--- config.mk ---
export PLATFORM = ihp-sg13g2
export DESIGN_NAME = adder10
export DESIGN_NICKNAME = d
export VERILOG_FILES = /design/src/rtl/adder10_pkg.sv /design/src/rtl/bcd_digit_add.sv /design/src/rtl/adder10.sv
export SDC_FILE = /design/constraint.sdc
export NUM_CORES = 1
export LEC_CHECK = 0
export ABC_AREA = 1
export BUFFER_PORTS_ARGS = -buffer_cell sg13g2_buf_4
export CAP_MARGIN = 30
export CORE_AREA = 20 20 83 86
export DETAILED_ROUTE_END_ITERATION = 12
export DIE_AREA = 0 0 103 106
export GPL_TIMING_DRIVEN = 0
export RECOVER_POWER = 100
export SLEW_MARGIN = 20
export SYNTH_ARGS = -nofsm -noshare
export SYNTH_HDL_FRONTEND = slang
export SYNTH_SLANG_ARGS = --single-unit
--- constraint.sdc ---
create_clock -name clk -period 1 [get_ports clk]
set_input_delay 0.15 -clock clk [delete_from_list [all_inputs] [get_ports clk]]
set_output_delay 0.15 -clock clk [all_outputs]
set_load 0.005 [all_outputs]
--- src/rtl/adder10_pkg.sv ---
// Shared types and constants for the registered BCD digit adder.
// Digit width, radix and the +6 decimal correction live here.
package adder10_pkg;

  typedef logic [3:0] bcd_t;

  localparam bcd_t       BCD_MAX   = 4'd9;
  localparam logic [4:0] BCD_RADIX = 5'd10;
  localparam bcd_t       BCD_CORR  = 4'd6;

  typedef struct packed {
    bcd_t res;
    logic cout;
    logic err;
  } digit_res_t;

endpackage

--- src/rtl/bcd_digit_add.sv ---
// Combinational single-digit decimal add with +6 correction.
// Non-BCD digits are flagged but go through the same correction.
module bcd_digit_add
  import adder10_pkg::*;
(
  input  logic [3:0] a,
  input  logic [3:0] b,
  input  logic       cin,
  output logic [3:0] res,
  output logic       cout,
  output logic       err
);

  logic [4:0] sum5;
  logic       carry;

  always_comb begin
    sum5  = {1'b0, a} + {1'b0, b} + {4'b0000, cin};
    carry = (sum5 >= BCD_RADIX);
    // mod-16 wrap of the low nibble matches (sum5 + 6)[3:0]
    res   = carry ? (sum5[3:0] + BCD_CORR) : sum5[3:0];
    cout  = carry;
    err   = (a > BCD_MAX) | (b > BCD_MAX);
  end

endmodule

--- src/rtl/adder10.sv ---
// Registered BCD digit adder: one result per accepted input,
// one cycle later; outputs hold when no input is accepted.
module adder10
  import adder10_pkg::*;
(
  input  logic       clk,
  input  logic       rst,
  input  logic [3:0] a,
  input  logic [3:0] b,
  input  logic       cin,
  input  logic       in_valid,
  output logic [3:0] res,
  output logic       cout,
  output logic       out_valid,
  output logic       err
);

  digit_res_t sum_c;
  digit_res_t out_d, out_q;
  logic       out_valid_d, out_valid_q;

  bcd_digit_add u_add (
    .a    (a),
    .b    (b),
    .cin  (cin),
    .res  (sum_c.res),
    .cout (sum_c.cout),
    .err  (sum_c.err)
  );

  always_comb begin
    out_d       = out_q;
    out_valid_d = 1'b0;
    if (in_valid) begin
      out_d       = sum_c;
      out_valid_d = 1'b1;
    end
  end

  always_ff @(posedge clk) begin
    if (rst) begin
      out_q       <= '0;
      out_valid_q <= 1'b0;
    end else begin
      out_q       <= out_d;
      out_valid_q <= out_valid_d;
    end
  end

  assign res       = out_q.res;
  assign cout      = out_q.cout;
  assign err       = out_q.err;
  assign out_valid = out_valid_q;

endmodule

==> flow_metrics.py, run 1 <==
metrics = {
    "floorplan": {
        "die_h_um": 106,
        "tap_cells": 0,
        "fp.coreArea_mm2": 0.003774,
        "rows": 16,
        "die_w_um": 103,
        "io_pins": 19,
        "die_area_mm2": 0.01092,
        "initial_core_util_pct": 24.04,
    },
    "run_status": {
        "status": "finished clean",
    },
    "yosys": {
        "synth_area_um2": 907.2,
        "synthMuxAreaShare_pct": 0,
        "synth_area_leaders": "dfrbpq_1 (38%), nand2_1 (9.6%), o21ai_1 (9.0%)",
        "syn_inst": 71,
        "synthXorXnorAreaFrac_pct": 6.400,
        "yosysSeqAreaShare_pct": 37.80,
        "yosysTopAreaCell": "dfrbpq_1",
        "synth_cell_type_count": 20,
        "ys.flop_type": "dfrbpq_1",
        "yosysWarningCount": 1,
        "yosys-top-cells-count": "nand2_1 (12), o21ai_1 (9), inv_1 (8)",
        "synth_comb_area_leader": "simple AND/OR/NAND/NOR gates",
        "syn_area_per_cell_um2": 12.78,
        "synth.most_common_cell": "nand2_1",
        "yosys_register_bits": 7,
        "synth-simple-area-share_pct": 32.00,
        "synth_compound_area_share_pct": 16.60,
        "synth_top_cell_area_share_pct": 37.80,
    },
    "grt": {
        "overflow": 0,
        "grt_pass1_vias": 516,
        "grt_pass1_wl_um": 3002,
        "track_usage_pct": 2.543,
        "grt_start_max_net_pins": 9,
        "antenna_found_initial": 0,
    },
    "timing": {
        "drv_fanout": 0,
        "hold_viol_final": 0,
        "min_period_over_period_pct": 95.14,
        "max_slew.worst_pin.slew_ns": 0.1564,
        "setup_viol": 0,
        "hold_ws_ns": 0.1298,
        "rsz0062_at_grt": "yes",
        "worst_slack_ns": 0.04856,
        "fin_skew_ns": 0,
        "fmax_mhz": 1051,
        "final-max-slew-violation-count": 0,
        "finalCriticalPeriod_ns": 0.9514,
        "relSlewSlack_pct": 93.76,
    },
    "clock_tree": {
        "htree_levels": 1,
        "clock-sinks": 7,
        "clk-insertion-delay-late_ns": 0.15,
        "clk_path_buf_depth": 2,
        "numCtsBuffers": 3,
        "cts_tree": "done",
        "cts-hold-fix-buffers": 0,
        "clk_pin_slew_ns": 0.04,
        "cts-root-buf": "buf_2",
    },
    "worst_setup_path": {
        "cpMostUsedCell": "nand2_2",
        "crit_arrival_ns": 0.98,
        "startpoint_type": "input port",
        "critPathMaxStageDelay_ns": 0.15,
        "setup.worst_path.class": "in2reg",
        "critPathBufInv": 1,
        "critPathTopFamily": "simple AND/OR/NAND/NOR gates",
        "cp_cell_sequence": "buf_16 > nor2_2 > o21ai_1 > nand2_2 > nand3_1 > nand2_2 > nand2_2 > nand2_2 > nand2_2 > nand2_2 > nand2_2 > nand2_2 > a21oi_2",
        "cp_max_fo": 3,
        "cpMaxStageDelayCell": "o21ai_1",
        "critPathRequiredTime_ns": 1.03,
        "cp-end-kind": "flop",
    },
    "power_and_ir_drop": {
        "power_density_mw_per_mm2": 552.5,
        "p_int_mw": 0.5627,
        "switchingPower_mw": 0.1629,
        "combPwrFrac_pct": 26.2,
        "swShare_pct": 22.45,
        "p_total_mw": 0.7258,
        "power.leakage_nw": 159.7,
        "ir_drop_mv": 2.545,
        "clockPowerShare_pct": 17.0,
        "seqPwrFrac_pct": 56.8,
    },
    "placed_design": {
        "placed_area_mm2": 0.001205,
        "dp_slack_ns": -0.1414,
        "routabilityCongestion": 0.5271,
        "detailed_place_hpwl_um": 1542,
        "io_buffers": 17,
        "dp.cells": 95,
    },
    "final_layout": {
        "layout-drive-gt1-share_pct": 29.00,
        "syn_to_final_growth_pct": 44.80,
        "fin_nets": 113,
        "finalInstanceArea_mm2": 0.001314,
        "nFillCells": 258,
        "layoutNonFillerInstCount": 100,
        "insertedDiodeCount": 0,
    },
    "routing": {
        "vias": 495,
        "drtPass1Iterations": 2,
        "viasPerCell": 4.950,
        "drtIter0Drc": 20,
        "remaining_drc_errors": 0,
        "ant_nets": 0,
        "route.detailed.wl_per_inst_um": 18.09,
        "drt_wl_total_um": 1809,
    },
    "flow_run": {
        "drv_cap": 0,
    },
    "min_path": {
        "holdCritPathClass": "in2reg",
    },
}
[per-layer routing]
layer,wire length [um],global-route usage [%],vias to the layer above,share of wire [%]
Metal1,-,-,282,-
Metal2,889,5.839,206,49
Metal3,900,4.510,7,50
Metal4,18,0,0,1.0
Metal5,0,0,-,0
[layout make-up]
cell class,instances,area [um2],area share (%)
buffer,1,7.258,0.5525
clock buffer,3,27.22,2.072
clock inverter,1,5.443,0.4144
inverter,9,56.25,4.282
multi-input combinational,53,513.5,39.09
sequential,7,342.9,26.10
tie,7,50.80,3.867
timing repair buffer,19,310.3,23.62
[kinds of logic after synthesis]
logic type | count (synthesis)
AO/OA/AOI/OAI | 16
XOR/XNOR | 4
buffers and inverters | 10
flip-flops | 7
other | 1
AND/OR/NAND/NOR | 33
[power by group through the flow]
stage	Clock [mW]	Sequential, mW	Combinational (mW)
after floorplan	0	0.418	0.102
after global placement	0	0.419	0.172
after detailed placement	0	0.419	0.177
after CTS	0.129	0.414	0.178
after global routing	0.138	0.414	0.213
final	0.123	0.412	0.190
[registers in the layout (all words and copies together), names as in the netlist]
register and cells:
err 1, res 4, out_valid 1, cout 1
[path summary, 6_finish.rpt]
| check | from | to | slack [ns] | depth (start not counted) |
|---|---|---|---|---|
| max | a[0] | res[2] | 0.05 | 13 |
| min | rst | res[3] | 0.13 | 2 |
| max reg2reg | res[2] | res[2] | 0.54 | 2 |
| min reg2reg | res[3] | res[3] | 0.30 | 2 |
[worst register-to-register path: cells and delay by family, from the launching register on]
| family | cells | stage delay (ns) |
|---|---|---|
| AOI/OAI and AO/OA | 2 | 0.15 |
| DFF | 1 | 0.19 |
[cell usage in the layout (no fill, tap or decap), types with 2 or more instances in the layout]
cell	n
buf_1	3
inv_1	8
nand2_2	9
dlygate4sd2_1	7
a21oi_1	6
nor2_1	5
buf_4	7
buf_2	3
dfrbpq_1	7
nand2_1	9
nor2_2	3
buf_8	2
xor2_1	2
nand3_1	2
xnor2_1	2
tiehi	7
o21ai_1	9
[what timing repair did]
action                     4_1_cts  5_1_grt
setup endpoints to repair        0        4
gates resized for setup          0       10
setup buffers                    0        1
[stage by stage]
step,TNS [ns],utilization (%)
2_1_floorplan,0,-
3_3_place_gp,-0.3223,31.73
3_5_place_dp,-0.4534,31.92
4_1_cts,0,32.79
5_1_grt,-0.1044,34.81
6_report,0,34.81
Note: power is estimated with default switching activity, not from simulation.
==> inputs of run 2 (changes only) <==
--- a/config.mk
+++ b/config.mk
@@ -5,7 +5,6 @@
 export SDC_FILE = /design/constraint.sdc
 export NUM_CORES = 1
 export LEC_CHECK = 0
-export ABC_AREA = 1
 export BUFFER_PORTS_ARGS = -buffer_cell sg13g2_buf_4
 export CAP_MARGIN = 30
 export CORE_AREA = 20 20 83 86
==> run 2 against run 1 <==
  * The flow now finishes with violations (setup timing)
  * Critical path depth is 5 lower
  * Wire length grew 46%
  * Sequential power is essentially flat
  * Final area rose by 27%
  * Critical path type unchanged
  * Core utilization rose by 9.5 points
  * Cell count increased by 30%
  * Register-to-register slack worse by 0.04 ns
  * Clock skew stayed put
  * Count of clock-buffer cells in the layout unchanged
  * First-iteration DRC count is 140% higher
==> flow_metrics.py, run 2 <==
metrics = {
    "run_status": {
        "status": "finished, violations left",
        "violations": "setup timing",
    },
    "timing": {
        "setup_viol": 2,
        "max_slew.worst_pin.slew_ns": 0.2630,
        "hold_viol_final": 0,
        "fin_skew_ns": 0,
        "fmax_mhz": 919.9,
        "drv_fanout": 0,
        "finalCriticalPeriod_ns": 1.087,
        "finalSetupTns_ns": -0.1656,
        "worst_slack_ns": -0.08708,
        "rsz0062_at_grt": "yes",
        "min_period_over_period_pct": 108.7,
        "relSlewSlack_pct": 89.51,
        "final-max-slew-violation-count": 0,
    },
    "worst_setup_path": {
        "critPathRequiredTime_ns": 1.03,
        "cp_max_fo": 6,
        "cpMostUsedCell": "a21oi_2",
        "critPathMaxStageDelay_ns": 0.21,
        "crit_arrival_ns": 1.12,
        "cp-end-kind": "flop",
        "cpMaxStageDelayCell": "a221oi_1",
        "cp_cell_sequence": "buf_16 > o21ai_1 > buf_4 > a21oi_2 > a221oi_1 > xor2_1 > mux2_1 > a21oi_2",
        "reg2regPathDepth": 3,
        "startpoint_type": "input port",
        "setup.worst_path.class": "in2reg",
    },
    "yosys": {
        "yosys-top-cells-count": "o21ai_1 (12), nor2_1 (10), nand2_1 (9)",
        "synth_area_mm2": 0.001165,
        "synth_compound_area_share_pct": 26.64,
        "synth_top_cell_area_share_pct": 29.44,
        "synth_area_leaders": "dfrbpq_1 (29%), o21ai_1 (9.3%), a221oi_1 (7.5%)",
        "synth.most_common_cell": "o21ai_1",
        "synth-simple-area-share_pct": 28.35,
        "yosysWarningCount": 1,
        "yosys_register_bits": 7,
        "synthXorXnorAreaFrac_pct": 7.477,
        "yosysTopAreaCell": "dfrbpq_1",
        "synthMuxAreaShare_pct": 3.115,
        "synth_cell_type_count": 26,
        "ys.flop_type": "dfrbpq_1",
        "syn_area_per_cell_um2": 13.09,
        "yosysSeqAreaShare_pct": 29.44,
        "synth_comb_area_leader": "simple AND/OR/NAND/NOR gates",
        "syn_inst": 89,
    },
    "placed_design": {
        "io_buffers": 17,
        "detailed_place_hpwl_um": 2087,
        "dp.cells": 113,
        "routabilityCongestion": 0.4745,
    },
    "routing": {
        "drt_wl_total_um": 2635,
        "drtPass1Iterations": 4,
        "ant_nets": 0,
        "remaining_drc_errors": 0,
        "drtIter0Drc": 48,
        "route.detailed.wl_per_inst_um": 20.27,
        "vias": 738,
        "viasPerCell": 5.677,
    },
    "final_layout": {
        "layout_commonest_cell": "buf_1",
        "insertedDiodeCount": 0,
        "fin_nets": 143,
        "multi_input_area_um2": 785.6,
        "final_cell_mix": "buf_1 (14), o21ai_1 (12), nor2_1 (10)",
        "syn_to_final_growth_pct": 43.46,
        "nFillCells": 245,
        "regArea_um2": 342.9,
        "largest_register_ff_count": 4,
        "layout-drive-gt1-share_pct": 19.23,
        "layoutNonFillerInstCount": 130,
    },
    "floorplan": {
        "rows": 16,
        "tap_cells": 0,
        "io_pins": 19,
        "fp.coreArea_mm2": 0.003774,
        "initial_core_util_pct": 30.87,
        "die_h_um": 106,
        "die_w_um": 103,
        "die_area_mm2": 0.01092,
    },
    "clock_tree": {
        "cts_tree": "done",
        "clock-sinks": 7,
        "htree_levels": 1,
        "cts-hold-fix-buffers": 0,
        "clk_path_buf_depth": 2,
        "clk_pin_slew_ns": 0.05,
        "cts-root-buf": "buf_2",
        "numCtsBuffers": 3,
        "clk-insertion-delay-late_ns": 0.15,
    },
    "grt": {
        "grt_pass1_vias": 743,
        "grt_util_metal4_pct": 0,
        "grt_start_max_net_pins": 9,
        "metal2_usage_pct": 10.44,
        "antenna_found_initial": 0,
        "grt-busiest-layer": "Metal2",
        "overflow": 0,
        "track_usage_pct": 3.555,
        "grt_pass1_wl_um": 4348,
        "use_metal3_pct": 4.674,
    },
    "min_path": {
        "holdCritPathClass": "in2reg",
        "whs_path_depth": 2,
    },
    "power_and_ir_drop": {
        "power.leakage_nw": 138.7,
        "power_density_mw_per_mm2": 453.2,
        "ir_drop_mv": 1.112,
    },
    "flow_run": {
        "drv_cap": 0,
    },
}
==> run 2: cell count changes in the layout (fill, tap and decap cells not counted), moves of 3 or more <==
cell	before	now
a21oi_2	1	5
a21oi_1	6	3
nor2b_1	1	4
inv_1	8	5
nand2_2	9	1
nor2_2	3	0
a221oi_1	0	6
nor2_1	5	10
buf_1	3	14
o21ai_1	9	12
and2_1	1	4
xnor2_1	2	5
buf_2	3	6
==> run 2: per-stage QoR <==
step / utilization (%) / setup WS [ns] / power [mW] / hold slack, ns / instance area (um2)
CTS: 43.08 / -0.1098 / 0.7605 / 0.1403 / 1626
global route: 44.28 / -0.1714 / 0.8016 / 0.1269 / 1671
floorplan: - / -0.1061 / 0.5242 / 0.2059 / 1208
finish: 44.28 / -0.08708 / 0.7573 / 0.1439 / 1671
detailed placement: 38.75 / -0.3107 / 0.6098 / 0.3059 / 1462
global placement: 38.56 / -0.2941 / 0.6040 / 0.2934 / 1455
==> run 2: area by class of cell <==
type / count / share of cell area (%)
buffer: 3 / 1.737
clock buffer: 3 / 1.629
clock inverter: 1 / 0.3257
inverter: 4 / 1.303
multi-input combinational: 74 / 47.01
sequential: 7 / 20.52
tie: 7 / 3.040
timing repair buffer: 31 / 24.43
==> run 2: worst max-delay path, delay by kind of cell <==
kind	cells	cell delay, ns
muxes	1	0.19
xor gates and xnor gates	1	0.16
AOI/OAI and AO/OA	4	0.42
buffers and inverters	2	0.18
==> run 2: cell families (layout without fill, tap and decap cells) <==
| group | after synthesis | in the layout |
|---|---|---|
| xor gates and xnor gates | 6 | 6 |
| AOI/OAI and AO/OA | 28 | 28 |
| and+or+nand+nor | 38 | 38 |
| buffers and inverters | 7 | 42 |
| DFF | 7 | 7 |
| other | 1 | 7 |
| muxes | 2 | 2 |
==> run 2: final timing paths <==
path | slack, ns | from | to
min | 0.14 | rst | cout
max | -0.09 | b[0] | res[3]
max reg2reg | 0.50 | cout | cout
min reg2reg | 0.31 | res[1] | res[1]
==> run 2: per-layer routing <==
layer | wire (um) | vias to the layer above
Metal5 | 0 | -
Metal4 | 57 | 0
Metal3 | 996 | 20
Metal2 | 1581 | 322
Metal1 | - | 396
==> run 2: what timing repair did <==
action / in CTS / in global routing
endpoints found under the setup margin: 1 / 4
setup buffers: 11 / 4
resized for setup: 5 / 6
gates cloned: 0 / 0
pin swaps: 6 / 8
==> run 2: power by group <==
part / switching, mW / total (mW) / internal, mW
Sequential: 0.00535 / 0.409 / 0.403
Clock: 0.0645 / 0.127 / 0.0622
Combinational: 0.103 / 0.222 / 0.119
==> inputs of run 3 (changes only) <==
--- a/config.mk
+++ b/config.mk
@@ -12,6 +12,7 @@
 export DIE_AREA = 0 0 103 106
 export GPL_TIMING_DRIVEN = 0
 export RECOVER_POWER = 100
+export REMOVE_ABC_BUFFERS = 1
 export SLEW_MARGIN = 20
 export SYNTH_ARGS = -nofsm -noshare
 export SYNTH_HDL_FRONTEND = slang
==> run 3 against run 2 <==
  * The flow still finishes with violations (setup timing)
  * Non-clock buffer count rose by 1
  * Sequential share of layout area is 0.44 points lower
  * Register-to-register slack is essentially flat
  * Fmax shrank 0.15%
  * Final area increased by 2.2%
  * Cell count increased by 0.77%
  * Count of clock-buffer cells in the layout is the same
  * Critical path depth unchanged
  * Wire length rose by 7.4%
  * Combinational power grew 3%
  * Die area is the same
  * Critical endpoint unchanged
  * Largest power group unchanged
==> flow_metrics.py, run 3 (same netlist as run 2, synthesis figures left out) <==
metrics = {
    "clock_tree": {
        "cts-root-buf": "buf_2",
        "htree_levels": 1,
        "clk_path_buf_depth": 2,
        "clk_pin_slew_ns": 0.05,
        "cts-hold-fix-buffers": 0,
        "numCtsBuffers": 3,
        "clock-sinks": 7,
        "cts_tree": "done",
        "clk-insertion-delay-late_ns": 0.15,
    },
    "run_status": {
        "status": "finished, violations left",
        "violations": "setup timing",
    },
    "min_path": {
        "min_to": "cout",
        "holdCritPathClass": "in2reg",
        "min-delay-start": "rst",
        "whs_path_depth": 2,
    },
    "routing": {
        "viasPerCell": 5.885,
        "wl_metal3_um": 1176,
        "drtPass1Iterations": 4,
        "ant_nets": 0,
        "metal4_length_um": 189,
        "vias": 771,
        "metal2Wirelength_um": 1464,
        "drt_wl_total_um": 2830,
        "route.detailed.wl_per_inst_um": 21.60,
        "drtIter0Drc": 120,
        "remaining_drc_errors": 0,
    },
    "grt": {
        "track_usage_pct": 3.661,
        "metal2_usage_pct": 10.44,
        "use_metal3_pct": 4.872,
        "grt_util_metal4_pct": 0.2299,
        "antenna_found_initial": 0,
        "grt_pass1_vias": 698,
        "grt_pass1_wl_um": 4334,
        "grt-busiest-layer": "Metal2",
        "grt_start_max_net_pins": 9,
        "overflow": 0,
    },
    "worst_setup_path": {
        "startpoint_type": "input port",
        "reg2regPathDepth": 3,
        "setup.worst_path.class": "in2reg",
        "r2r_end": "cout",
        "cp-end-kind": "flop",
        "cp_max_fo": 6,
        "critPathRequiredTime_ns": 1.03,
        "r2r-start": "cout",
        "crit_arrival_ns": 1.12,
        "rrSetupSlack_ns": 0.49,
    },
    "final_layout": {
        "largest_register_ff_count": 4,
        "final_cell_mix": "buf_1 (13), o21ai_1 (12), nor2_1 (10), buf_4 (10)",
        "layoutNonFillerInstCount": 131,
        "layout_commonest_cell": "buf_1",
        "syn_to_final_growth_pct": 46.57,
        "fin_nets": 144,
        "insertedDiodeCount": 0,
        "layout-drive-gt1-share_pct": 23.66,
        "nFillCells": 235,
    },
    "power_and_ir_drop": {
        "ir_drop_mv": 2.118,
        "power_density_mw_per_mm2": 448.9,
        "power.leakage_nw": 140.4,
        "p_total_mw": 0.7665,
    },
    "floorplan": {
        "die_area_mm2": 0.01092,
        "die_w_um": 103,
        "initial_core_util_pct": 30.87,
        "die_h_um": 106,
        "tap_cells": 0,
        "fp.coreArea_mm2": 0.003774,
        "io_pins": 19,
        "rows": 16,
    },
    "timing": {
        "fin_skew_ns": 0,
        "hold_viol_final": 0,
        "drv_fanout": 0,
        "worst_slack_ns": -0.08875,
        "final-max-slew-violation-count": 0,
        "relSlewSlack_pct": 88.99,
        "min_period_over_period_pct": 108.9,
        "rsz0062_at_grt": "yes",
        "finalCriticalPeriod_ns": 1.089,
        "max_slew.worst_pin.slew_ns": 0.2761,
        "fmax_mhz": 918.5,
        "setup_viol": 3,
        "hold_ws_ns": 0.1464,
    },
    "placed_design": {
        "dp_slack_ns": -0.4928,
        "dp.cells": 112,
        "io_buffers": 18,
        "routabilityCongestion": 0.4853,
        "detailed_place_hpwl_um": 2053,
    },
    "flow_run": {
        "drv_cap": 0,
    },
}
==> run 3: final cells by class <==
class / count / area, um2 / area share, %
Tie cell: 7 / 50.80 / 2.976
Sequential cell: 7 / 342.9 / 20.09
Clock buffer: 3 / 27.22 / 1.594
Clock inverter: 1 / 5.443 / 0.3188
Inverter: 4 / 21.77 / 1.275
Multi-Input combinational cell: 74 / 796.5 / 46.65
Timing Repair Buffer: 35 / 462.7 / 27.10
==> run 3: repair_timing <==
action                                 4_1_cts  5_1_grt
cloned                                       0        0
setup buffers                               10        5
setup endpoints to repair                    4        3
endpoints found under the hold margin        0        0
resized for setup                            8        6
pin swaps                                    8       10
==> run 3: power by group <==
group	internal (mW)	switching (mW)
sequential	0.404	0.00601
clock	0.0622	0.0661
combinational	0.123	0.106
total	0.589	0.178
==> run 3: routing by layer <==
layer   share of wire (%)  up-vias
Metal1                  -      398
Metal2                 52      342
Metal3                 42       31
Metal4                6.7        0
Metal5                  0        -
==> run 3: through the flow <==
stage | utilization, % | area [um2] | setup TNS (ns)
after floorplan | - | 1179 | -0.3503
after global placement | 38.17 | 1441 | -1.166
after detailed placement | 38.56 | 1455 | -1.321
after CTS | 43.61 | 1646 | -0.1200
after global routing | 45.24 | 1707 | -0.4155
final | 45.24 | 1707 | -0.1859
==> run 3: worst max-delay path: stages <==
cell,delay (ns)
buf_16,0.06
o21ai_1,0.11
buf_2,0.13
a21oi_2,0.07
a221oi_1,0.20
xor2_1,0.16
mux2_1,0.18
a21oi_2,0.06
==> run 3: worst max-delay path by stage <==
stage               startpoint  endpoint  cells after the start
global placement          b[0]    res[3]                      7
global route              b[0]    res[3]                      8
finish                    b[0]    res[3]                      8
CTS                       a[0]    res[3]                      8
detailed placement        b[0]    res[3]                      7
floorplan                 b[0]    res[3]                      6
